### src/rtl/prod_bcd_converter.sv
// Sequential binary-to-BCD converter for the multiplier product path.
// Sign/magnitude split on start, then one double-dabble shift per clock.
module prod_bcd_converter #(
    parameter int WIDTH  = 8,
    parameter bit SIGNED = 1'b1
) (
    input  logic             clk,
    input  logic             rst,
    input  logic             start,
    input  logic [WIDTH-1:0] prod,
    output logic             busy,
    output logic             done,
    output logic             neg,
    output logic [3:0]       hundreds,
    output logic [3:0]       tens,
    output logic [3:0]       units
);

    generate
        if (WIDTH < 4 || WIDTH > 9) begin : g_bad_width
            $error("prod_bcd_converter: WIDTH must be in 4..9");
        end
    endgenerate

    typedef enum logic [1:0] {S_IDLE, S_SHIFT, S_DONE} state_t;

    state_t           r_state, w_next;
    logic [WIDTH-1:0] r_shift;
    logic [11:0]      r_bcd;
    logic [3:0]       r_cnt;
    logic             r_sign;
    logic             r_busy, r_done, r_neg;
    logic [3:0]       r_hun, r_ten, r_uni;

    logic             w_sign;
    logic [WIDTH-1:0] w_mag;
    logic [11:0]      w_adj;

    // Negating the most negative code wraps to itself, which read unsigned is its magnitude.
    assign w_sign = SIGNED && prod[WIDTH-1];
    assign w_mag  = w_sign ? (~prod + {{(WIDTH-1){1'b0}}, 1'b1}) : prod;

    genvar g;
    generate
        for (g = 0; g < 3; g++) begin : g_adj
            assign w_adj[4*g +: 4] = (r_bcd[4*g +: 4] >= 4'd5) ? r_bcd[4*g +: 4] + 4'd3
                                                                : r_bcd[4*g +: 4];
        end
    endgenerate

    always_ff @(posedge clk) begin
        if (!rst) r_state <= S_IDLE;
        else      r_state <= w_next;
    end

    always_comb begin
        w_next = r_state;
        case (r_state)
            S_IDLE:  if (start) w_next = S_SHIFT;
            S_SHIFT: if (r_cnt == 4'd1) w_next = S_DONE;
            S_DONE:  w_next = S_IDLE;
            default: w_next = S_IDLE;
        endcase
    end

    always_ff @(posedge clk) begin
        if (!rst) begin
            r_shift <= '0;
            r_bcd   <= '0;
            r_cnt   <= '0;
            r_sign  <= 1'b0;
            r_busy  <= 1'b0;
            r_done  <= 1'b0;
            r_neg   <= 1'b0;
            r_hun   <= '0;
            r_ten   <= '0;
            r_uni   <= '0;
        end else begin
            r_done <= 1'b0;
            case (r_state)
                S_IDLE: if (start) begin
                    r_shift <= w_mag;
                    r_sign  <= w_sign;
                    r_bcd   <= '0;
                    r_cnt   <= 4'(WIDTH);
                    r_busy  <= 1'b1;
                end
                S_SHIFT: begin
                    r_bcd   <= {w_adj[10:0], r_shift[WIDTH-1]};
                    r_shift <= {r_shift[WIDTH-2:0], 1'b0};
                    r_cnt   <= r_cnt - 4'd1;
                end
                S_DONE: begin
                    r_hun  <= r_bcd[11:8];
                    r_ten  <= r_bcd[7:4];
                    r_uni  <= r_bcd[3:0];
                    r_neg  <= r_sign;
                    r_done <= 1'b1;
                    r_busy <= 1'b0;
                end
                default: ;
            endcase
        end
    end

    assign busy     = r_busy;
    assign done     = r_done;
    assign neg      = r_neg;
    assign hundreds = r_hun;
    assign tens     = r_ten;
    assign units    = r_uni;

endmodule

### config.mk
export PLATFORM = asap7
export DESIGN_NAME = prod_bcd_converter
export DESIGN_NICKNAME = d
export VERILOG_FILES = /design/src/rtl/prod_bcd_converter.sv
export SDC_FILE = /design/constraint.sdc
export NUM_CORES = 1
export LEC_CHECK = 0
export BUFFER_PORTS_ARGS = -buffer_cell BUFx2_ASAP7_75t_R
export CAP_MARGIN = 10
export CORE_MARGIN = 1.2
export CORE_UTILIZATION = 49
export CORNER = BC
export DETAILED_ROUTE_END_ITERATION = 12
export PLACE_DENSITY = 0.78
export SLEW_MARGIN = 20
export SYNTH_ARGS = -nofsm -noshare
export SYNTH_HDL_FRONTEND = slang
export SYNTH_SLANG_ARGS = --single-unit
### constraint.sdc
# times in ps, capacitances in fF
create_clock -name clk -period 230 [get_ports clk]
set_clock_uncertainty 20 [all_clocks]
set_input_delay 34.5 -clock clk [delete_from_list [all_inputs] [get_ports clk]]
set_output_delay 34.5 -clock clk [all_outputs]
set_load 2 [all_outputs]
* Word level (Yosys, flattened, before mapping)
Index checks and enable logic that the tools add are counted.
** Storage, ports and cells
- Logic and storage cells :: 48
- Bits of input ports :: 11
- Output and inout port bits :: 15
- Register bits :: 42
** Operators by class
- Order comparisons :: 3
- Equal/unequal tests :: 5
- Add/subtract/negate cells :: 5
- Bitwise logic cells :: 1
- Mux-type cells :: 16
- Reductions and logical operators :: 7
** Operator list (count)
- case mux 12 bit (2 select lines) :: 1
- 2-to-1 mux 8 bit :: 2
- case mux 8 bit (2 select lines) :: 1
- >= comparator 4 x 3 -> 1 bit, second input constant :: 3
- 2-to-1 mux 12 bit :: 1
- 2-to-1 mux 4 bit :: 3
- adder 4 x 2 -> 4 bit, second input constant :: 2
- adder 8 x 1 -> 8 bit, second input constant :: 1
- NOT 8 bit :: 1
- case mux 4 bit (2 select lines) :: 1
- AND reduction 2 bit :: 4
- equality test 4 x 1 -> 1 bit, second input constant :: 1
- 2-to-1 mux 2 bit :: 2
- != test 2 bit, second input constant :: 2
- case mux 2 bit (2 select lines) :: 1
- nonzero test 2 bit :: 2
- subtractor 4 x 1 -> 4 bit, second input constant :: 1
- adder 3 x 2 -> 3 bit, second input constant :: 1
- 2-to-1 mux 3 bit :: 1
- equality test 2 x 1 -> 1 bit, second input constant :: 1
- equality test 2 bit, second input constant :: 1
- zero test 2 bit :: 1
- 2-to-1 mux 1 bit :: 2
- case mux 1 bit (2 select lines) :: 1

* Depth between registers and ports, before layout
Gate-level depths: netlist of the first run.
- Depth after elaboration :: 5
- Depth in mapped cells :: 6
- Mapped depth without buffers :: 4

* Worst setup path before layout of the first run
OpenSTA, ideal clock, no wires.
- Path kind :: reg-to-reg
- Start :: register r_state[0]
- End :: register r_cnt[2]
- Required time :: 194.9 ps
- Buffers on the path :: 2
- Stages on the path, launching flop included :: 7
- Data arrival time :: 138.9 ps
- Setup slack :: 56.0 ps
- Library setup time :: 15.1 ps
- Clock period less this slack :: 174.0 ps
- Path through :: DFFHQNx1 -> BUFx6f -> INVx4 -> BUFx3 -> AND4x1 -> AND2x2 -> OA21x2
** Between the ends
- Longest elaborated chain between the ends :: 3
- Elaborated cells on any way between the ends :: 6
- Those cells by class :: eq/ne (2); mux (1); reduce/logical (3)
** Ends and longest elaborated chain
- from (decl) :: RTL line 27 : state_t r_state, w_next;
- from (signal assigned) :: RTL line 53 : else r_state <= w_next;
- equality test 2 x 1 -> 1 bit or zero test 2 bit (tied branches) :: RTL line 80 : case (r_state)
- nonzero test 2 bit (no source line) or != test 2 bit (tied branches)
- AND reduction 2 bit (no source line)
- to (signal assigned) :: RTL line 85 : r_cnt <= 4'(WIDTH);
- to (signal assigned) :: RTL line 91 : r_cnt <= r_cnt - 4'd1;
- to (decl) :: RTL line 30 : logic [3:0] r_cnt;
Parallel ways exist; a longest one is shown, timed or not.
A chain may end at the register's enable or synchronous reset.

* Worst setup path in the final report of the first run
- Start :: register r_state[0]
- End :: register r_bcd[10]
** Between the ends
- Longest elaborated chain between the ends :: 3
- Elaborated cells on any way between the ends :: 6
- Those cells by class :: eq/ne (2); mux (1); reduce/logical (3)
** Ends and longest elaborated chain
- equality test 2 x 1 -> 1 bit or zero test 2 bit (tied branches) :: RTL line 80
- nonzero test 2 bit (no source line) or != test 2 bit (tied branches)
- AND reduction 2 bit (no source line)
- to (signal assigned) :: RTL line 89 : r_bcd <= {w_adj[10:0], r_shift[WIDTH-1]};
- to (decl) :: RTL line 29 : logic [11:0] r_bcd;
Parallel ways exist; a longest one is shown, timed or not.

==> results of run 1 <==
-- worst reg2reg max path, delay by kind of cell (launching register included) --
kind,cells,stage delay (ps)
compound gates,2,58
buf+inv,1,16
flops,1,50
simple gates,1,33
-- final timing paths --
check / slack [ps] / endpoint / start / depth (start not counted)
max: 45 / r_bcd[10]$_SDFFE_PN0P_ / r_state[0]$_SDFFE_PN0P_ / 4
min: 4 / r_shift[4]$_SDFFE_PN0P_ / prod[4] / 4
max reg2reg: 45 / r_bcd[10]$_SDFFE_PN0P_ / r_state[0]$_SDFFE_PN0P_ / 4
min reg2reg: 15 / r_bcd[0]$_SDFFE_PN0P_ / r_shift[7]$_SDFFE_PN0P_ / 1
-- kinds of logic after synthesis --
logic type / count (synthesis) / share of synthesized area [%]
compound gates: 78 / 30.1
flops: 42 / 40.0
xor+xnor: 7 / 3.66
buf+inv: 67 / 12.7
simple gates: 44 / 13.6
-- layout by cell type (no fill, tap or decap), types with 2 or more instances in the layout --
cell type  netlist  layout
OA211x2          9       9
INVx1           43      43
AND2x2          10      10
OA21x2          17      17
NAND2x1         13      13
NOR3x1           2       2
BUFx2           17      30
OAI21x1          6       6
XOR2x2           2       2
AO32x1          14      14
AND3x1           4       4
OAI22x1         16      16
XNOR2x2          5       5
OR4x1            3       3
BUFx3            3       5
OR3x1            3       3
AO21x1          10      10
AND4x1           8       8
DFFHQNx1        42      42
BUFx12           0       2
AOI21x1          3       3
-- per-layer routing --
metal	track usage [%]	vias up	share of wire (%)
M1	-	840	-
M2	13.1	1081	42
M3	10.9	94	49
M4	1.79	12	6.4
M5	1.85	0	2.5
M6	0	0	0
M7	0	-	0
-- sequential cells by signal, summed over array words and instances (netlist names) --
name and flops:
r_sign 1, r_shift 8, hundreds 4, r_state 2
tens 4, units 4, r_cnt 4, done 1
neg 1, busy 1, r_bcd 12
-- power breakdown --
part / internal (mW) / switching [mW] / total [mW]
Combinational: 0.0532 / 0.0580 / 0.111
Sequential: 0.297 / 0.0111 / 0.308
Clock: 0.0910 / 0.0930 / 0.184
-- final cells by class --
class	count	area, sq um
Fill cell	305	25.7
Timing Repair Buffer	30	2.26
Clock inverter	1	0.0729
Multi-Input combinational cell	129	14.5
Inverter	44	1.97
Tap cell	56	1.63
Sequential cell	42	12.2
Clock buffer	7	0.831
-- cells in the mapped netlist, drive strengths merged (2+ instances only) --
cell type / instances / area share [%]
INV: 44 / 6.4
DFFHQN: 42 / 40
BUF: 23 / 6.3
OA21: 17 / 5.7
OAI22: 16 / 7.6
AO32: 14 / 5.3
NAND2: 13 / 3.7
AND2: 10 / 2.9
AO21: 10 / 2.9
OA211: 9 / 3.4
AND4: 8 / 2.7
OAI21: 6 / 2.3
XNOR2: 5 / 2.6
AND3: 4 / 1.1
AOI21: 3 / 1.1
OR3: 3 / 0.86
OR4: 3 / 1.0
NOR3: 2 / 1.0
XOR2: 2 / 1.0
==> results.py, run 1 <==
metrics = {
    "setup_path": {
        "cp.required_ps": 241,
        "cp-start-kind": "flop",
        "critPathBufInv": 1,
        "worst_path_max_delay_cell": "DFFHQNx1",
        "cp_max_fo": 15,
        "cp-end-kind": "flop",
        "critPathArrivalTime_ps": 197,
        "path_class": "flop to flop",
        "max_stage_delay_ps": 50,
        "path_cells": "INVx4, OAI21x1, AND2x2, AO32x1",
        "critical_path.top_delay_family": "compound AO/OA/AOI/OAI gates",
    },
    "sta": {
        "worst_pin_slew_ps": 57.3,
        "finalMaxSlewViolations": 0,
        "setup_ws_ps": 44.8,
        "tns_ps": 0,
        "final-setup-viol-count": 0,
        "fin_hold_ws_ps": 4.01,
        "hold_viol": 0,
        "relSlewSlack_pct": 82.1,
        "min_period_ps": 185,
        "post-route-period-util_pct": 80.5,
        "fmax_mhz": 5400,
        "rsz0062_at_grt": "no",
    },
    "route": {
        "wirelength_um": 488,
        "vias": 2027,
        "viasPerCell": 6.56,
        "wl_per_cell_um": 1.58,
        "firstDrtPassIters": 3,
        "drc": 0,
        "drtIter0Drc": 45,
        "dr_wl_m3_um": 238,
        "wl_m2_um": 205,
        "final_antenna_net_count": 0,
        "wl_m4_um": 31,
    },
    "yosys": {
        "synth_async_sr_flop_share_pct": 0,
        "ys_types": 26,
        "syn_inst": 238,
        "syn_nets": 249,
        "synth_seq_cells": 42,
        "seq_area_frac_synth_pct": 40.0,
        "ys_warn_count": 1,
        "syn-cell-area_sq_um": 30.6,
        "synth_area_per_cell_sq_um": 0.129,
        "synth_flop_cell": "DFFHQNx1",
    },
    "cts": {
        "hold_buffers": 0,
        "cts.repair.resized": 0,
        "ctsHtreeMaxLevel": 2,
        "cts.sinks": 42,
        "clkSlewWorstSetupHoldPaths_ps": 29,
        "cts_tree": "done",
        "post-cts-setup-buffers": 0,
        "cts_buffers": 5,
        "clock_path_buffers": 2,
        "clk_latency_ps": 40,
        "clockRootBuffer": "BUFx2",
    },
    "power_and_ir_drop": {
        "ir_drop_mv": 4.09,
        "power.total_mw": 0.603,
        "power_density_nw_per_um2": 18000,
        "p_leak_nw": 19.6,
    },
    "grt": {
        "grt_pass1_wl_um": 813,
        "grt_max_degree": 16,
        "grt_pass1_vias": 1860,
        "gr-total-overflow": 0,
        "track_usage_pct": 5.69,
    },
    "layout": {
        "area_growth_pct": 9.32,
        "fin_area_sq_um": 33.5,
        "antenna_cells": 0,
        "drive_gt1_share_pct": 33.2,
        "final_core_util_pct": 56.6,
        "finalNetCount": 263,
        "layoutNonFillerInstCount": 309,
    },
    "hold_path": {
        "hold_path.class": "input pin to flop",
    },
    "place": {
        "place.gp.congestion": 0.524,
        "dpl_cell_area_sq_um": 32.6,
        "post-place-cells": 301,
        "place.port_buffers": 25,
        "place_hpwl_um": 364,
        "post-place-ws_ps": 45.6,
    },
    "floorplanning": {
        "die_x_um": 10.3,
        "start_util_pct": 51.8,
        "rows": 28,
        "die_area_sq_um": 106,
        "core_sq_um": 59.2,
        "die_y_um": 10.3,
        "io_pins": 26,
    },
    "job": {
        "drv_cap": 0,
    },
    "outcome": {
        "status": "complete, no violations",
    },
}
Power figures use the tool's default switching activity.
==> inputs of run 2 (changes only) <==
--- a/config.mk
+++ b/config.mk
@@ -11,7 +11,7 @@
 export CORE_UTILIZATION = 49
 export CORNER = BC
 export DETAILED_ROUTE_END_ITERATION = 12
-export PLACE_DENSITY = 0.78
+export PLACE_DENSITY = 0.81
 export SLEW_MARGIN = 20
 export SYNTH_ARGS = -nofsm -noshare
 export SYNTH_HDL_FRONTEND = slang
==> constraint.sdc (replaced) <==
# times in ps, capacitances in fF
create_clock -name clk -period 170 [get_ports clk]
set_clock_uncertainty 20 [all_clocks]
set_input_delay 25.5 -clock clk [delete_from_list [all_inputs] [get_ports clk]]
set_output_delay 25.5 -clock clk [all_outputs]
set_load 2 [all_outputs]
==> run 2 against run 1 <==
Effect of this change:
- largest cell class unchanged
- clock power up 62%
- core utilization rose by 4.8 points
- fmax increased by 10%
- critical path depth stayed put
- count of clock-buffer cells in the layout did not move
- via count rose by 6.1%
- cell count up 9.1%
- setup slack worse by 43 ps
- sequential share of layout area is 2.8 points lower
==> results.py, run 2 (synthesis results as in run 1) <==
metrics = {
    "route": {
        "dr_wl_m3_um": 251,
        "viasPerCell": 6.38,
        "vias": 2150,
        "drtIter0Drc": 50,
        "final_antenna_net_count": 0,
        "wl_per_cell_um": 1.53,
        "wl_m4_um": 35,
        "wirelength_um": 515,
        "wl_m2_um": 216,
        "firstDrtPassIters": 2,
        "drc": 0,
    },
    "sta": {
        "relSlewSlack_pct": 83.3,
        "rsz0062_at_grt": "no",
        "post-route-period-util_pct": 98.9,
        "final-setup-viol-count": 0,
        "min_period_ps": 168,
        "fin_hold_ws_ps": 2.39,
        "finalMaxSlewViolations": 0,
        "hold_viol": 0,
        "fmax_mhz": 5950,
        "worst_pin_slew_ps": 53.6,
    },
    "cts": {
        "clockRootBuffer": "BUFx2",
        "ctsHtreeMaxLevel": 2,
        "clkSlewWorstSetupHoldPaths_ps": 30,
        "clock_path_buffers": 2,
        "cts_tree": "done",
        "cts.sinks": 42,
        "cts_buffers": 5,
        "clk_latency_ps": 40,
    },
    "layout": {
        "largest_reg_flops": 12,
        "finalNetCount": 291,
        "regMostFlops": "r_bcd",
        "reg_top3": "r_bcd: 12 flops, r_shift: 8 flops",
        "layoutNonFillerInstCount": 337,
        "area_growth_pct": 18.5,
        "fill_cells": 299,
        "final_common_cell": "INVx1",
        "antenna_cells": 0,
        "final_cell_mix": "INVx1, DFFHQNx1, BUFx2, BUFx3, OA21x2",
        "drive_gt1_share_pct": 40.6,
        "fin_area_sq_um": 36.3,
    },
    "setup_path": {
        "max_stage_delay_ps": 58,
        "reg2reg_slack_ps": 2,
        "cp-end-kind": "flop",
        "path_class": "flop to flop",
        "cp.required_ps": 179,
        "critPathArrivalTime_ps": 177,
        "path_cells": "BUFx6f, OR3x1, BUFx6f, OAI22x1",
        "cp_max_fo": 14,
        "worst_path_max_delay_cell": "DFFHQNx2",
        "cp-start-kind": "flop",
        "path_common_cell": "BUFx6f",
    },
    "place": {
        "post-place-cells": 319,
        "dpl_cell_area_sq_um": 34.3,
        "place.gp.congestion": 0.532,
        "place.port_buffers": 25,
        "place_hpwl_um": 381,
    },
    "grt": {
        "gr-total-overflow": 0,
        "grt_max_degree": 17,
        "grt_pass1_wl_um": 872,
        "grt_pass1_vias": 1948,
        "track_usage_pct": 6.07,
    },
    "power_and_ir_drop": {
        "ir_drop_mv": 6.09,
        "power_density_nw_per_um2": 24400,
        "p_leak_nw": 23.2,
        "power.total_mw": 0.887,
    },
    "floorplanning": {
        "rows": 28,
        "core_sq_um": 59.2,
        "die_x_um": 10.3,
        "die_area_sq_um": 106,
        "io_pins": 26,
        "start_util_pct": 51.8,
        "die_y_um": 10.3,
    },
    "outcome": {
        "status": "complete, no violations",
    },
    "hold_path": {
        "hold_path.class": "input pin to flop",
    },
    "job": {
        "drv_cap": 0,
    },
}
run 2: cell types whose count changed in the layout (fill, tap and decap cells not counted), sizes merged:
| cell | delta |
|---|---|
| BUF | +27 |
| INV | +1 |
run 2: worst paths after layout:
path,startpoint,endpoint,depth (start not counted)
min reg2reg,r_shift[7]$_SDFFE_PN0P_,r_bcd[0]$_SDFFE_PN0P_,1
min,prod[7],r_shift[4]$_SDFFE_PN0P_,4
max reg2reg,r_state[1]$_SDFFE_PN0P_,hundreds[2]$_SDFFE_PN0P_,4
max,r_state[1]$_SDFFE_PN0P_,hundreds[2]$_SDFFE_PN0P_,4
run 2: layout make-up:
class	instances	area, sq um	share of cell area (%)
clock buffers	7	1.04	2.85
clock inverters	1	0.102	0.281
inverters	44	1.97	5.42
multi-input cells	129	14.5	39.9
flip-flops and latches	42	12.3	33.8
well taps	56	1.63	4.50
repair buffers	57	4.75	13.1
repair inverters	1	0.0583	0.161
run 2: metal layers:
layer	GRT usage, %	share of wire (%)	vias up
M3	12.1	49	104
M2	13.8	42	1140
M6	0	0	0
M7	0	0	-
M1	-	-	896
M5	1.73	2.1	0
M4	1.64	6.8	10
run 2: power breakdown:
group / internal (mW) / leakage (nW) / switching, mW
Clock: 0.164 / 0.984 / 0.134
Sequential: 0.402 / 6.96 / 0.0146
Combinational: 0.0877 / 15.3 / 0.0846
run 2: worst max-delay path: cells and delay by family (launching register included):
family / cells / cell delay, ps
AOI/OAI and AO/OA: 1 / 13
buffers and inverters: 2 / 38
DFF: 1 / 58
and+or+nand+nor: 1 / 21
run 2: per-stage QoR:
stage	util, %	setup slack (ps)	setup TNS, ps
global placement	57.9	0.397	0
CTS	60.7	0.193	0
finish	61.4	1.83	0
global route	61.4	0.600	0
floorplan	-	0.00291	0
detailed placement	57.9	-0.535	-0.547
run 2: what timing repair did:
action | 4_1_cts | 5_1_grt
cloned | 0 | 1
hold endpoints to repair | 11 | 0
hold buffers | 7 | 0
resized for setup | 1 | 4
pin swaps | 0 | 1
setup endpoints to repair | 12 | 19
setup buffers | 0 | 2
==> inputs of run 3 (changes only) <==
--- a/config.mk
+++ b/config.mk
@@ -5,13 +5,15 @@
 export SDC_FILE = /design/constraint.sdc
 export NUM_CORES = 1
 export LEC_CHECK = 0
+export ABC_AREA = 1
 export BUFFER_PORTS_ARGS = -buffer_cell BUFx2_ASAP7_75t_R
 export CAP_MARGIN = 10
 export CORE_MARGIN = 1.2
-export CORE_UTILIZATION = 49
+export CORE_UTILIZATION = 36
 export CORNER = BC
 export DETAILED_ROUTE_END_ITERATION = 12
-export PLACE_DENSITY = 0.81
+export PLACE_DENSITY = 0.65
+export REMOVE_ABC_BUFFERS = 1
 export SLEW_MARGIN = 20
 export SYNTH_ARGS = -nofsm -noshare
 export SYNTH_HDL_FRONTEND = slang
==> run 3 against run 2 <==
Effect of this change:
- the flow now finishes with violations (negative setup slack)
- critical path depth grew 1
- highest routed layer unchanged
- flip-flop and latch count is the same
- count of clock-buffer cells in the layout is the same
==> results.py, run 3 <==
metrics = {
    "layout": {
        "final_common_cell": "INVx1",
        "fin_area_sq_um": 39.1,
        "regMostFlops": "r_bcd",
        "drive_gt1_share_pct": 35.2,
        "largest_reg_flops": 12,
        "antenna_cells": 0,
        "layoutNonFillerInstCount": 383,
        "finalNetCount": 325,
        "area_growth_pct": 24.5,
        "reg_top3": "r_bcd: 12 flops, r_shift: 8 flops",
        "final_cell_mix": "INVx1, DFFHQNx1, BUFx2, NAND2x1, BUFx3",
    },
    "yosys": {
        "synth_area_per_cell_sq_um": 0.126,
        "yosysMostFrequentCell": "INVx1",
        "seq_area_frac_synth_pct": 39.0,
        "syn-cell-area_sq_um": 31.4,
        "synth_common_cells": "INVx1, DFFHQNx1, NAND2x1",
        "synth_async_sr_flop_share_pct": 0,
        "yosys.area.top_type_share_pct": 39.0,
        "ys_warn_count": 1,
        "synth_flop_cell": "DFFHQNx1",
        "yosys.area.top_type": "DFFHQNx1",
        "syn_inst": 249,
        "synth.area.top_cells": "DFFHQNx1, AOI21x1, NAND2x1, OAI21x1, INVx1",
        "ys_types": 29,
        "synth_seq_cells": 42,
    },
    "setup_path": {
        "critPathBufInv": 2,
        "ff2ff_path_depth": 5,
        "cp.required_ps": 180,
        "reg2reg_slack_ps": -0.7,
        "cp-start-kind": "flop",
        "cp-end-kind": "flop",
        "worst_path_max_delay_cell": "DFFHQNx1",
        "critPathArrivalTime_ps": 181,
        "reg2reg_from": "r_state[0]$_SDFFE_PN0P_",
        "max_stage_delay_ps": 51,
        "critical_path.top_delay_family": "flip-flops",
        "path_class": "flop to flop",
        "cp_max_fo": 7,
        "rr_endpoint": "r_bcd[11]$_SDFFE_PN0P_",
        "path_cells": "BUFx3, NOR2x2, INVx3, OR3x1, AOI21x1",
    },
    "sta": {
        "worst_pin_slew_ps": 46.8,
        "rsz0062_at_grt": "yes",
        "relSlewSlack_pct": 85.4,
        "setup_ws_ps": -0.706,
        "final-setup-viol-count": 2,
        "finalMaxSlewViolations": 0,
        "hold_viol": 0,
        "min_period_ps": 171,
        "post-route-period-util_pct": 100,
        "fmax_mhz": 5860,
        "fin_hold_ws_ps": 1.06,
    },
    "cts": {
        "clock_path_buffers": 2,
        "clockRootBuffer": "BUFx2",
        "clk_latency_ps": 40,
        "cts.sinks": 42,
        "cts_buffers": 5,
        "clkSlewWorstSetupHoldPaths_ps": 29,
        "ctsHtreeMaxLevel": 2,
        "cts_tree": "done",
    },
    "power_and_ir_drop": {
        "ir_drop_mv": 6.19,
        "power.total_mw": 0.881,
        "power_density_nw_per_um2": 22500,
        "p_leak_nw": 24.5,
    },
    "route": {
        "firstDrtPassIters": 2,
        "final_antenna_net_count": 0,
        "wirelength_um": 525,
        "drtIter0Drc": 46,
        "wl_per_cell_um": 1.37,
        "drc": 0,
        "vias": 2123,
        "viasPerCell": 5.54,
    },
    "place": {
        "dpl_cell_area_sq_um": 36.9,
        "post-place-ws_ps": -2.88,
        "place.port_buffers": 25,
        "post-place-cells": 360,
        "place.gp.congestion": 0.519,
        "place_hpwl_um": 411,
    },
    "outcome": {
        "violations": "negative setup slack",
        "status": "complete, but fails checks",
    },
    "job": {
        "drv_cap": 0,
    },
    "hold_path": {
        "holdPathStages": 4,
        "worstHoldStart": "prod[4]",
        "holdPathEnd": "r_shift[4]$_SDFFE_PN0P_",
        "hold_path.class": "input pin to flop",
    },
    "grt": {
        "grt_max_degree": 17,
        "track_usage_pct": 5.00,
        "grt_pass1_vias": 2083,
        "grt_pass1_wl_um": 909,
        "gr-total-overflow": 0,
    },
    "floorplanning": {
        "io_pins": 26,
        "start_util_pct": 36.8,
        "rows": 34,
        "die_area_sq_um": 138,
        "core_sq_um": 85.3,
        "die_y_um": 11.7,
        "die_x_um": 11.7,
    },
}
## run 3: cell types whose count changed in the layout (fill, tap and decap cells not counted), moves of 11 or more
cell and delta:
AO22x1 +13, AO32x1 -12, AOI21x1 +21, NAND2x1 +14, OA21x2 -11, OAI21x1 +11
OAI22x1 -16
## run 3: what timing repair did
action | in CTS | in global routing
pin swaps | 3 | 5
gates resized for setup | 1 | 1
hold endpoints to repair | 10 | 0
setup buffers | 4 | 1
hold buffers | 10 | 0
setup endpoints to repair | 7 | 13
## run 3: kinds of logic after synthesis
kind of cell	count (synthesis)	synth area share, %
DFF	42	39.0
xor gates and xnor gates	8	4.09
buffers and inverters	57	9.94
and+or+nand+nor	63	18.4
AOI/OAI and AO/OA	79	28.5
## run 3: through the flow
stage / util [%] / TNS, ps
CTS: 45.7 / 0
global placement: 43.3 / -0.686
global route: 45.8 / -41.5
finish: 45.8 / -1.40
floorplan: - / -1127
detailed placement: 43.3 / -9.16
## run 3: where the power goes
part | switching [mW] | internal, mW | leakage, nW
sequential | 0.0139 | 0.399 | 6.92
combinational | 0.109 | 0.101 | 16.8
clock | 0.129 | 0.129 | 0.766
total | 0.252 | 0.629 | 24.5
## run 3: final cells by class
| type | count | area [sq um] |
|---|---|---|
| Fill cell | 405 | 46.2 |
| Multi-Input combinational cell | 150 | 16.0 |
| Sequential cell | 42 | 12.3 |
| Timing Repair Buffer | 67 | 5.64 |
| Inverter | 48 | 2.23 |
| Tap cell | 68 | 1.98 |
| Clock buffer | 7 | 0.875 |
| Clock inverter | 1 | 0.0729 |
## run 3: how the worst max path moves through the flow
stage | start | endpoint | slack [ps] | cells past startpoint
6_report | r_state[0]$_SDFFE_PN0P_ | r_bcd[11]$_SDFFE_PN0P_ | -0.7 | 5
5_1_grt | r_state[0]$_SDFFE_PN0P_ | r_shift[4]$_SDFFE_PN0P_ | -5 | 6
4_1_cts | r_state[1]$_SDFFE_PN0P_ | r_shift[4]$_SDFFE_PN0P_ | 0.07 | 5
3_5_place_dp | r_state[0]$_SDFFE_PN0P_ | r_shift[6]$_SDFFE_PN0P_ | -3 | 6
3_3_place_gp | r_state[0]$_SDFFE_PN0P_ | r_bcd[11]$_SDFFE_PN0P_ | -0.3 | 5
2_1_floorplan | r_state[0]$_SDFFE_PN0P_ | r_shift[3]$_SDFFE_PN0P_ | -67 | 5
## run 3: routing by layer
metal,track usage (%),wire (um),vias to the layer above
M1,-,-,938
M2,11.6,229,1111
M3,9.67,245,62
M4,2.07,43,12
M5,0.992,8,0
M6,0,0,0
M7,0,0,-
## run 3: tightest hold or removal path, delay by kind of cell
family / cells / cell delay (ps)
compound gates: 2 / 15
buf+inv: 1 / 14
xor+xnor: 1 / 20
